==> src/rtl/i281_code_loader.sv <==
// Reloadable code memory for the i281 CPU: a byte-stream loader assembles
// big-endian instruction words, verifies a trailing checksum, and stalls the CPU meanwhile.
module i281_code_loader #(
  parameter int WORDS = 16,
  parameter int AW    = 4
) (
  input  logic          clk,
  input  logic          reset,
  input  logic          load_start,
  input  logic          byte_valid,
  input  logic [7:0]    byte_data,
  output logic          byte_ready,
  output logic          load_busy,
  output logic          load_done,
  output logic          load_error,
  output logic          cpu_hold,
  output logic [AW:0]   word_count,
  input  logic [AW-1:0] fetch_addr,
  output logic [15:0]   fetch_instr
);

  typedef enum logic [2:0] {IDLE, RX_HI, RX_LO, CHECK, ERROR} state_t;

  state_t        state;
  logic [15:0]   mem [WORDS];
  logic [AW-1:0] ptr;
  logic [7:0]    hi_reg;
  logic [7:0]    acc;
  logic          accept;

  assign accept = byte_valid && byte_ready;

  // load_start outranks a simultaneous byte so a restart always begins from a clean stream.
  always_ff @(posedge clk) begin
    if (reset) begin
      state      <= IDLE;
      for (int i = 0; i < WORDS; i++) mem[i] <= '0;
      ptr        <= '0;
      acc        <= '0;
      hi_reg     <= '0;
      word_count <= '0;
      load_done  <= 1'b0;
    end else begin
      load_done <= 1'b0;
      if (load_start) begin
        state      <= RX_HI;
        ptr        <= '0;
        acc        <= '0;
        word_count <= '0;
      end else if (accept) begin
        case (state)
          RX_HI: begin
            hi_reg <= byte_data;
            acc    <= acc + byte_data;
            state  <= RX_LO;
          end
          RX_LO: begin
            mem[ptr]   <= {hi_reg, byte_data};
            acc        <= acc + byte_data;
            ptr        <= ptr + 1'b1;
            word_count <= word_count + 1'b1;
            state      <= (ptr == AW'(WORDS - 1)) ? CHECK : RX_HI;
          end
          CHECK: begin
            if (8'(acc + byte_data) == 8'h00) begin
              state     <= IDLE;
              load_done <= 1'b1;
            end else begin
              state <= ERROR;
            end
          end
          default: ;
        endcase
      end
    end
  end

  assign byte_ready  = (state == RX_HI) || (state == RX_LO) || (state == CHECK);
  assign load_busy   = byte_ready;
  assign load_error  = (state == ERROR);
  assign cpu_hold    = load_busy | load_error;
  // A held CPU sees NOOPs so a half-written program can never execute.
  assign fetch_instr = cpu_hold ? 16'h0000 : mem[fetch_addr];

endmodule

==> config.mk <==
export PLATFORM = ihp-sg13g2
export DESIGN_NAME = i281_code_loader
export DESIGN_NICKNAME = d
export VERILOG_FILES = /design/src/rtl/i281_code_loader.sv
export SDC_FILE = /design/constraint.sdc
export NUM_CORES = 1
export LEC_CHECK = 0
export ABC_AREA = 1
export BUFFER_PORTS_ARGS = -buffer_cell sg13g2_buf_2
export CAP_MARGIN = 20
export CORE_UTILIZATION = 50
export DETAILED_ROUTE_END_ITERATION = 10
export GPL_TIMING_DRIVEN = 0
export PLACE_DENSITY = 0.68
export SYNTH_ARGS = -nofsm -noshare
export SYNTH_HDL_FRONTEND = slang
export SYNTH_SLANG_ARGS = --single-unit
==> constraint.sdc <==
create_clock -name clk -period 2 [get_ports clk]
set_input_delay 0.1 -clock clk [delete_from_list [all_inputs] [get_ports clk]]
set_output_delay 0.1 -clock clk [all_outputs]
set_load 0.03 [all_outputs]
Word-level counts from Yosys, hierarchy flattened

Memories as Yosys holds them, arrays and structs flattened.
Index checks and enable logic that the tools add are counted.

$add $sub $neg: 3
Eq/ne operators: 5
Mux-type cells: 17
Bitwise operators: 4
Reduce and logical (&&, ||, !) cells: 16

Operators with widths:

| kind                                                 | number |
|---|---|
| 2-to-1 mux 16 bit                                    | 2 |
| OR reduction 16 bit                                  | 1 |
| 2-to-1 mux 1 bit                                     | 11 |
| case mux 3 bit (3 select lines)                      | 1 |
| adder 8 bit                                          | 1 |
| logical NOT 8 bit                                    | 1 |
| AND reduction 2 bit                                  | 4 |
| equality test 3 x 2 -> 1 bit (second input constant) | 2 |
| adder 5 x 1 -> 5 bit (second input constant)         | 1 |
| adder 4 x 1 -> 4 bit (second input constant)         | 1 |
| equality test 4 bit (second input constant)          | 1 |
| 2-to-1 mux 4 bit                                     | 1 |
| nonzero test 4 bit                                   | 1 |
| OR reduction 2 bit                                   | 2 |
| OR reduction 4 bit                                   | 1 |
| equality test 3 x 1 -> 1 bit (second input constant) | 1 |
| equality test 3 bit (second input constant)          | 1 |
| 2-to-1 mux 3 bit                                     | 1 |
| inverter 1 bit                                       | 3 |
| AND reduction 3 bit                                  | 1 |
| nonzero test 3 bit                                   | 1 |
| logical OR 1 bit                                     | 2 |
| 2-to-1 mux 2 bit                                     | 1 |
| nonzero test 2 bit                                   | 1 |
| other kinds (2)                                      | 2 |

Register bits: 29
Memory bits (writable): 256
Input bits: 16
Output and inout port bits: 26
Logic and storage cells: 53
Memories: 1

Memories:

| memory | depth | width | rd ports | clocked after memory_dff | write ports | RTL line | RTL |
|---|---|---|---|---|---|---|---|
| mem    | 16    | 16    | 1        | 0                        | 16          | 25       | `logic [15:0] mem [WORDS];` |

Longest topological paths before layout

Gate-level depths: netlist (run 1).

Depth after elaboration: 10
Depth in mapped cells: 16
Gate-level depth less buffers: 16

Worst setup path after synthesis (run 1)

No wires, ideal clock.

Kind: flip-flop to output port
From: reg state[1]
To: out fetch_instr[10]
Arrival: 1321 ps
Data required time: 1900 ps
Setup slack: 579 ps
Stages on the path, launching flop included: 6
Buffers on the path: 2
Path through: dfrbpq_1 nor3_1 or2_1 buf_1 buf_1 a21oi_1

Elaborated cells on any way between the ends: 8
Classes of those cells: eq/ne: 4; mux: 1; bitwise: 1; reduce/logical: 2

RTL lines:

| element                  | RTL line | RTL |
|---|---|---|
| start: declaration       | 24       | `state_t state;` |
| start signal: assignment | 62       | `state <= (ptr == AW'(WORDS - 1)) ? CHECK : RX_HI;` |
| equality test 3 bit      | 80       | `assign load_error = (state == ERROR);` |
| net load_error           | 15       | `output logic load_error,` |
| OR 1 bit                 | 81       | `assign cpu_hold = load_busy \| load_error;` |
| net cpu_hold             | 16       | `output logic cpu_hold,` |
| 2-to-1 mux 16 bit        | 83       | `assign fetch_instr = cpu_hold ? 16'h0000 : mem[fetch_addr];` |
| end: declaration         | 19       | `output logic [15:0] fetch_instr` |

The timed path passes the listed nets, and every way through them passes these cells.

Worst setup path in the final report (run 1)

From: in fetch_addr[0]
To: out fetch_instr[11]

Longest elaborated chain between the ends: 2

RTL lines:

| element              | RTL line | RTL |
|---|---|---|
| start: declaration   | 18       | `input logic [AW-1:0] fetch_addr,` |
| memory (16 x 16 bit) | -        |  |
| 2-to-1 mux 16 bit    | 83       |  |

Every way passes these cells.

==> results_dict.tcl, run 1 <==
set metrics [dict create \
    status "completed" \
    synth_area_um2 25310 \
    route.antenna.remaining_nets 0 \
    crit_buf_inv 6 \
    drt_iter0_drc 1111 \
    syn2layout_area_growth_pct 21.00 \
    cts_max_path_buffers 3 \
    cap_violations 0 \
    setup_slack_ns 0.08411 \
    ys_types 27 \
    setup_viol_count_final 0 \
    avgSynthCellArea_um2 15.53 \
    cts_root_buf "buf_8" \
    dpl.hpwl_mm 54.67 \
    worst_pin_slew_ns 0.4147 \
    path_common_cell "buf_2" \
    firstDrtPassIters 5 \
    yosys_warnings 1 \
    skew_ns 0.007003 \
    syn_inst 1630 \
    grt_pass1_vias 12880 \
    gp_congestion 0.5107 \
    tns_ns 0 \
    ys_ff_latch 285 \
    wire_per_inst_um 32.84 \
    port_buffers 38 \
    required_ns 1.90 \
    row_count 59 \
    core_area_um2 50100 \
    p_per_area_nw_per_um2 442.0 \
    h-tree-depth 3 \
    clk_latency_ns 0.31 \
    nWellTaps 0 \
    fmax_mhz 522.0 \
    peakVddDrop_v 0.02172 \
    finalPower_w 0.01354 \
    critical_path.endpoint_type "output pin" \
    synth_top_cell_by_area "dfrbpq_1" \
    post-place-ws_ns -0.2019 \
    drv_fanout 0 \
    whs_path_depth 3 \
    min_period_ns 1.916 \
    grtUsageTotal_pct 13.22 \
    ys_top_cells_by_area "dfrbpq_1 (55%), o21ai_1 (15%), nand2_1 (7.4%), a21oi_1 (6.0%), inv_1 (3.6%)" \
    slew_viol_final 0 \
    wl_mm 69.30 \
    grt_setup_unrepaired "yes" \
    cts.sinks 285 \
    largest_register_ffs 256 \
    crit_chain "buf_1 > buf_2 > buf_2 > buf_1 > buf_2 > o21ai_1 > nand3_1 > nand3_1 > a21oi_1 > buf_2" \
    die_h_um 260.0 \
    drc 0 \
    antenna_found_initial 0 \
    cp.depth 10 \
    hold_viol 0 \
    grt_max_degree 9 \
    relSlewSlack_pct 83.46 \
    critPathMaxStageDelay_ns 0.25 \
    nets 2123 \
    hold_class "input pin to flop" \
    path_clk_slew_ns 0.03 \
    synthFlopType "dfrbpq_1" \
    p_leak_nw 1371 \
    grt_overflow 0 \
    criticalPathCategory "input pin to output pin" \
    die_w_um 260.0 \
    drive_above_1_share_pct 10.19 \
    crit_path_max_fanout 8 \
    cts_tree "done" \
    worstRegToRegCells 11 \
    routed-via-count 13160 \
    antennaDiodeCount 0 \
    cp_slowest_cell "buf_1" \
    post-route-period-util_pct 95.79 \
    cts_made_buffers 45 \
    post-route-util_pct 61.14 \
    crit_family "buffers and inverters" \
    start_util_pct 50.53 \
    critPathArrivalTime_ns 1.82 \
    io_pins 42 \
    hold_ws_ns 0.05744 \
    viasPerCell 6.235 \
    synth_seq_area_share_pct 55.15 \
    dieArea_um2 67610 \
    fillers 2662 \
    grt_pass1_wl_mm 99.65 \
    start_kind "input pin" \
    synthDominantCellAreaShare_pct 55.15 \
]
## synthesized netlist by cell type, types with 4 or more instances
master / instances
inv_1: 167
a21oi_1: 167
buf_2: 26
inv_4: 6
buf_4: 5
nor2_2: 14
nand2_1: 257
o21ai_1: 411
xnor2_1: 5
xor2_1: 7
nand2_2: 41
buf_16: 4
nand2b_1: 8
buf_1: 83
dfrbpq_1: 285
nor2_1: 20
nor3_1: 7
nand3_1: 100
## final cells by class
class | instances | area, µm² | area share [%]
clock buffers | 50 | 2050 | 6.694
tie cells | 285 | 2068 | 6.753
plain buffers | 121 | 1165 | 3.803
flip-flops and latches | 285 | 13960 | 45.58
repair buffers | 146 | 1181 | 3.856
inverters | 174 | 992.5 | 3.240
multi-input cells | 1049 | 9212 | 30.07
## path summary, 6_finish.rpt
kind              slack (ns)                      end               startpoint
setup / recovery        0.08          fetch_instr[11]            fetch_addr[0]
hold / removal          0.06   hi_reg[7]$_SDFFE_PP0P_             byte_data[7]
setup reg to reg        0.14  mem[2][7]$_SDFFCE_PN0P_    state[1]$_SDFFE_PP0P_
hold reg to reg         0.28  mem[9][6]$_SDFFCE_PN0P_  mem[9][6]$_SDFFCE_PN0P_
## per-layer routing
| metal | GRT usage [%] | up-vias | part of all wire, % | wire length (µm) |
|---|---|---|---|---|
| Metal5 | 0.7389 | - | 1.8 | 1224 |
| Metal4 | 1.049 | 61 | 9.0 | 6266 |
| Metal3 | 20.92 | 706 | 44 | 30490 |
| Metal2 | 31.23 | 6087 | 45 | 31320 |
| Metal1 | - | 6301 | - | - |
## cells by family after synthesis
logic type	count (synthesis)	share of synthesized area [%]
AO/OA/AOI/OAI	579	20.76
other	1	0.02867
flip-flops	285	55.15
AND/OR/NAND/NOR	458	14.85
buffers and inverters	295	8.515
XOR/XNOR	12	0.6881
## report_power, final
group / switching (W) / internal (W)
Sequential: 0.00000620 / 0.00774
Clock: 0.00174 / 0.00326
Combinational: 0.000597 / 0.000188
## timing repair
action                                  4_1_cts  5_1_grt
hold buffers                                  1        0
resized for setup                             4       21
pin swaps                                     1        0
endpoints found under the setup margin       28       45
endpoints found under the hold margin         1        0
setup buffers                                 2        0
## cells in the final DEF, fill, tap and decap left out
| cell type | n |
|---|---|
| o21ai_1 | 411 |
| dfrbpq_1 | 285 |
| tiehi | 285 |
| nand2_1 | 254 |
| buf_1 | 168 |
| inv_1 | 167 |
| a21oi_1 | 165 |
| nand3_1 | 100 |
| buf_2 | 85 |
| nand2_2 | 44 |
| buf_16 | 44 |
| nor2_1 | 20 |
| nor2_2 | 14 |
| buf_8 | 13 |
| nand2b_1 | 8 |
| nor3_1 | 7 |
| xor2_1 | 7 |
| buf_4 | 6 |
| inv_4 | 6 |
| xnor2_1 | 5 |
| nor4_1 | 3 |
| and2_1 | 3 |
| nor2b_1 | 3 |
| a21oi_2 | 2 |
| inv_8 | 1 |
| a21o_1 | 1 |
| or2_1 | 1 |
| nand4_1 | 1 |
| dlygate4sd3_1 | 1 |
## stage by stage
stage	cell area (µm²)	std cells
floorplan	27380	1914
global placement	27720	1952
detailed placement	28480	2057
finish	30630	2110
CTS	30580	2110
global route	30630	2110
## worst register-to-register path: cells and delay by family, from the launching register on
kind            cells  stage delay (ns)
compound gates      1             0.14
simple gates        5             0.65
buf+inv             5             0.68
flops               1             0.26
Power figures use the tool's default switching activity.
==> inputs of run 2 (changes only) <==
--- a/config.mk
+++ b/config.mk
@@ -9,6 +9,7 @@
 export BUFFER_PORTS_ARGS = -buffer_cell sg13g2_buf_2
 export CAP_MARGIN = 20
 export CORE_UTILIZATION = 50
+export CTS_BUF_LIST = sg13g2_buf_8
 export DETAILED_ROUTE_END_ITERATION = 10
 export GPL_TIMING_DRIVEN = 0
 export PLACE_DENSITY = 0.68
==> run 2 against run 1 <==
- register-to-register slack hardly changed
- largest power group unchanged
- final area is 2.9% lower
- clock power is 33% lower
- cell count stayed put
- clock-buffer cell count stayed put
- die area stayed put
- sequential power hardly changed
==> results_dict.tcl, run 2 (same netlist as run 1, synthesis figures left out) <==
set metrics [dict create \
    status "completed" \
    critPathArrivalTime_ns 1.79 \
    power.net_switching_w 0.002111 \
    nWellTaps 0 \
    critPathMaxStageDelay_ns 0.28 \
    peakVddDrop_v 0.02873 \
    crit_buf_inv 6 \
    fmax_mhz 528.1 \
    die_w_um 260.0 \
    row_count 59 \
    start_kind "input pin" \
    slew_viol_final 0 \
    nets 2123 \
    cts_root_buf "buf_8" \
    layout_common_cells "o21ai_1 (411), dfrbpq_1 (285), tiehi (285), nand2_1 (255), buf_1 (168)" \
    syn2layout_area_growth_pct 17.55 \
    drv_fanout 0 \
    drt_iter0_drc 1100 \
    route.antenna.remaining_nets 0 \
    dieArea_um2 67610 \
    core_area_um2 50100 \
    tns_ns 0 \
    drive_above_1_share_pct 10.09 \
    fin_area_um2 29760 \
    firstDrtPassIters 5 \
    worst_pin_slew_ns 0.4276 \
    grt_max_degree 9 \
    pwr-share-clk_pct 28.2 \
    min_period_ns 1.894 \
    wl_mm 68.98 \
    start_util_pct 50.53 \
    grt_pass1_vias 12850 \
    h-tree-depth 3 \
    path_clk_slew_ns 0.03 \
    path_common_cell "buf_1" \
    cap_violations 0 \
    cts_max_path_buffers 3 \
    cts_made_buffers 45 \
    skew_ns 0.01213 \
    gp_congestion 0.5107 \
    cts.sinks 285 \
    grtUsageTotal_pct 13.20 \
    viasPerCell 6.185 \
    clk_latency_ns 0.30 \
    antennaDiodeCount 0 \
    switching_share_pct 17.79 \
    pwr-share-comb_pct 6.6 \
    post-route-util_pct 59.39 \
    routed-via-count 13050 \
    largest_register_ffs 256 \
    cts_tree "done" \
    post-route-period-util_pct 94.69 \
    hold_class "input pin to flop" \
    drc 0 \
    port_buffers 38 \
    cp_slowest_cell "buf_1" \
    wire_per_inst_um 32.69 \
    crit_family "buffers and inverters" \
    dpl.hpwl_mm 54.67 \
    setup_slack_ns 0.1063 \
    placed_area_um2 28480 \
    grt_pass1_wl_mm 99.32 \
    criticalPathCategory "input pin to output pin" \
    hold_viol 0 \
    p_per_area_nw_per_um2 398.8 \
    post-place-ws_ns -0.2019 \
    antenna_found_initial 0 \
    final_common_cell "o21ai_1" \
    required_ns 1.90 \
    grt_setup_unrepaired "no" \
    setup_viol_count_final 0 \
    crit_chain "buf_1 > buf_1 > buf_2 > buf_1 > buf_1 > o21ai_1 > nand3_1 > nand3_1 > a21oi_1 > buf_2" \
    io_pins 42 \
    crit_path_max_fanout 8 \
    relSlewSlack_pct 82.95 \
    p_leak_nw 1398 \
    seqPwrFrac_pct 65.1 \
    die_h_um 260.0 \
    grt_overflow 0 \
    critical_path.endpoint_type "output pin" \
    power.internal_w 0.009754 \
]
## run 2: cell types whose count changed in the layout (fill, tap and decap cells not counted)
cell / before / now
a21oi_1: 165 / 166
a21oi_2: 2 / 1
buf_16: 44 / 4
buf_2: 85 / 84
buf_4: 6 / 7
buf_8: 13 / 53
nand2_1: 254 / 255
nand2_2: 44 / 43
## run 2: cell type report
| class | count | area (µm²) |
|---|---|---|
| Tie cell | 285 | 2068 |
| Inverter | 174 | 992.5 |
| Multi-Input combinational cell | 1049 | 9203 |
| Timing Repair Buffer | 146 | 1185 |
| Buffer | 121 | 1167 |
| Sequential cell | 285 | 13960 |
| Fill cell | 2724 | 20340 |
| Clock buffer | 50 | 1179 |
## run 2: routing by layer
layer	routed length, µm	global-route usage, %	vias to the layer above
Metal1	-	-	6294
Metal2	31340	31.08	6040
Metal3	30440	20.88	650
Metal4	5888	1.107	67
Metal5	1313	0.7692	-
## run 2: stage by stage
step	std cells	hold WS, ns	power (W)
after floorplan	1914	0.2200	0.008232
final	2110	0.06458	0.01187
after global routing	2110	0.05532	0.01211
after detailed placement	2057	0.2798	0.008565
after CTS	2110	0.04749	0.01183
after global placement	1952	0.2753	0.008492
## run 2: what timing repair did
item	4_1_cts	5_1_grt
hold endpoints to repair	1	0
setup endpoints to repair	28	49
pin swaps	1	0
hold buffers	1	0
resized for setup	4	20
setup buffers	2	0
## run 2: final timing paths
check / slack (ns) / depth (start not counted) / startpoint / end
worst min register to register: 0.29 / 2 / mem[11][6]$_SDFFCE_PN0P_ / mem[11][6]$_SDFFCE_PN0P_
worst min-delay path: 0.06 / 3 / byte_data[7] / hi_reg[7]$_SDFFE_PP0P_
worst max-delay path: 0.11 / 10 / fetch_addr[2] / fetch_instr[4]
worst max register to register: 0.14 / 12 / state[1]$_SDFFE_PP0P_ / mem[4][15]$_SDFFCE_PN0P_
## run 2: power groups by stage
stage	logic [W]	clock network, W	registers [W]
floorplan	0.000422	0	0.00781
global placement	0.000682	0	0.00781
detailed placement	0.000753	0	0.00781
CTS	0.000758	0.00334	0.00773
global route	0.000844	0.00354	0.00772
finish	0.000787	0.00335	0.00773
## run 2: worst reg2reg max path, stage delays in order (launching register included)
cell and delay [ns]:
dfrbpq_1 0.26, inv_8 0.05, nor2_2 0.06, nand2_2 0.08
nor2_2 0.13, inv_4 0.07, nor4_1 0.11, buf_2 0.18
a21oi_1 0.27, buf_2 0.18, buf_1 0.18, nand2_1 0.07
o21ai_1 0.07
==> inputs of run 3 (changes only) <==
--- a/config.mk
+++ b/config.mk
@@ -5,14 +5,14 @@
 export SDC_FILE = /design/constraint.sdc
 export NUM_CORES = 1
 export LEC_CHECK = 0
-export ABC_AREA = 1
 export BUFFER_PORTS_ARGS = -buffer_cell sg13g2_buf_2
 export CAP_MARGIN = 20
 export CORE_UTILIZATION = 50
 export CTS_BUF_LIST = sg13g2_buf_8
 export DETAILED_ROUTE_END_ITERATION = 10
 export GPL_TIMING_DRIVEN = 0
-export PLACE_DENSITY = 0.68
+export PLACE_DENSITY = 0.67
+export RECOVER_POWER = 100
 export SYNTH_ARGS = -nofsm -noshare
 export SYNTH_HDL_FRONTEND = slang
 export SYNTH_SLANG_ARGS = --single-unit
==> run 3 against run 2 <==
- setup slack worse by 0.0084 ns
- first-iteration DRC count is 26% lower
- register-to-register slack worse by 0.04 ns
==> results_dict.tcl, run 3 <==
set metrics [dict create \
    post-route-period-util_pct 95.10 \
    syn_inst 1376 \
    avgSynthCellArea_um2 19.94 \
    syn2layout_area_growth_pct 15.79 \
    crit_path_max_fanout 8 \
    post-place-ws_ns -0.5071 \
    ys_types 36 \
    die_h_um 269.3 \
    ys_top_cells_by_area "dfrbpq_1 (51%), mux2_1 (10%), mux4_1 (9.7%), nor2b_1 (4.9%), o21ai_1 (4.5%)" \
    fin_area_um2 31770 \
    start_util_pct 50.90 \
    yosys-top-cells-count "dfrbpq_1 (285), mux2_1 (152), nor2b_1 (149)" \
    critical_path.endpoint_type "flop" \
    p_leak_nw 1544 \
    viasPerCell 6.124 \
    cts_made_buffers 45 \
    io_pins 42 \
    cts_root_buf "buf_8" \
    grt_max_degree 9 \
    antenna_found_initial 0 \
    path_common_cell "buf_1" \
    grt_pass1_wl_mm 96.46 \
    port_buffers 32 \
    relSlewSlack_pct 77.53 \
    antennaDiodeCount 0 \
    grt_overflow 0 \
    required_ns 2.17 \
    hold_ws_ns 0.03634 \
    drv_fanout 0 \
    fillers 2806 \
    h-tree-depth 3 \
    cts_max_path_buffers 3 \
    peakVddDrop_v 0.006855 \
    nets 1878 \
    ys_ff_latch 285 \
    grt_setup_unrepaired "no" \
    status "completed" \
    nWellTaps 0 \
    critPathMaxStageDelay_ns 0.23 \
    cts_tree "done" \
    route.antenna.remaining_nets 0 \
    synth_seq_area_share_pct 50.89 \
    grt_pass1_vias 11530 \
    start_kind "flop" \
    fmax_mhz 525.7 \
    cp_slowest_cell "buf_1" \
    synthDominantCellAreaShare_pct 50.89 \
    row_count 61 \
    wire_per_inst_um 36.55 \
    cts.sinks 285 \
    hold_viol 0 \
    dieArea_um2 72500 \
    critPathArrivalTime_ns 2.07 \
    drc 0 \
    synth_area_um2 27440 \
    layout_common_cells "dfrbpq_1 (285), tiehi (285), buf_1 (228), mux2_1 (152), nor2b_1 (149)" \
    setup_viol_count_final 0 \
    grtUsageTotal_pct 12.19 \
    post-route-util_pct 58.94 \
    placed_area_um2 30650 \
    largest_register_ffs 256 \
    drive_above_1_share_pct 7.399 \
    crit_chain "buf_1 > buf_1 > nand3b_1 > buf_4 > nor3_2 > nand2_1 > buf_1 > buf_2 > buf_1 > buf_1 > mux2_1" \
    criticalPathCategory "flop to flop" \
    dpl.hpwl_mm 54.11 \
    routed-via-count 11420 \
    hold_class "input pin to flop" \
    core_area_um2 53900 \
    min_period_ns 1.902 \
    yosysMostFrequentCell "dfrbpq_1" \
    clk_latency_ns 0.29 \
    slew_viol_final 0 \
    skew_ns 0.005624 \
    path_clk_slew_ns 0.04 \
    synth_top_cell_by_area "dfrbpq_1" \
    firstDrtPassIters 5 \
    cap_violations 0 \
    worst_pin_slew_ns 0.5635 \
    die_w_um 269.3 \
    drt_iter0_drc 809 \
    setup_slack_ns 0.09790 \
    synthFlopType "dfrbpq_1" \
    gp_congestion 0.4797 \
    p_per_area_nw_per_um2 369.2 \
    wl_mm 68.17 \
    yosys_warnings 1 \
]
[run 3: worst max-delay path: cells and delay by family (launching register included)]
family,cells,cell delay (ns)
DFF,1,0.17
and+or+nand+nor,3,0.40
muxes,1,0.18
buffers and inverters,7,1.02
[run 3: final cells by class]
type                    instances  area (µm²)  share of cell area [%]
plain buffers                 152        1404                   4.420
clock buffers                  50        1179                   3.712
inverters                       8       43.55                  0.1371
multi-input cells             930       11880                   37.41
flip-flops and latches        285       13960                   43.95
tie cells                     285        2068                   6.511
repair buffers                155        1228                   3.866
[run 3: logic make-up after synthesis]
family | count (synthesis) | share of synthesized area, %
muxes | 222 | 19.77
other | 1 | 0.02645
AOI/OAI and AO/OA | 182 | 6.123
and+or+nand+nor | 498 | 15.95
DFF | 285 | 50.89
buffers and inverters | 160 | 5.760
xor gates and xnor gates | 28 | 1.481
[run 3: path summary, 6_finish.rpt]
path	from	endpoint	slack, ns	depth (start not counted)
setup reg to reg	state[0]$_SDFFE_PP0P_	mem[3][11]$_SDFFCE_PN0P_	0.1	11
hold reg to reg	mem[15][4]$_SDFFCE_PN0P_	mem[15][4]$_SDFFCE_PN0P_	0.30	2
setup / recovery	state[0]$_SDFFE_PP0P_	mem[3][11]$_SDFFCE_PN0P_	0.1	11
hold / removal	load_start	load_done$_SDFF_PP0_	0.04	4
[run 3: metal layers]
layer	vias to the layer above	wire length (µm)	track usage, %
Metal2	5336	33440	28.95
Metal4	2	4133	1.304
Metal1	5698	-	-
Metal3	386	30570	19.55
Metal5	-	36	0
[run 3: power by group]
group / switching [W] / total, W / internal (W)
Combinational: 0.000375 / 0.000658 / 0.000283
Sequential: 0.00000275 / 0.00772 / 0.00772
Clock: 0.00151 / 0.00335 / 0.00184
Total: 0.00189 / 0.0117 / 0.00984
[run 3: metrics by stage]
stage	total power, W	instances	setup TNS (ns)
2_1_floorplan	0.008239	1660	0
3_3_place_gp	0.008384	1692	0
3_5_place_dp	0.008444	1810	-10.21
4_1_cts	0.01171	1863	0
5_1_grt	0.01197	1865	0
6_report	0.01173	1865	0
[run 3: what timing repair did]
action,CTS,global route
setup buffers,1,2
setup endpoints to repair,80,98
endpoints found under the hold margin,4,0
hold buffers,2,0
gates resized for setup,12,14
pin swaps,1,3
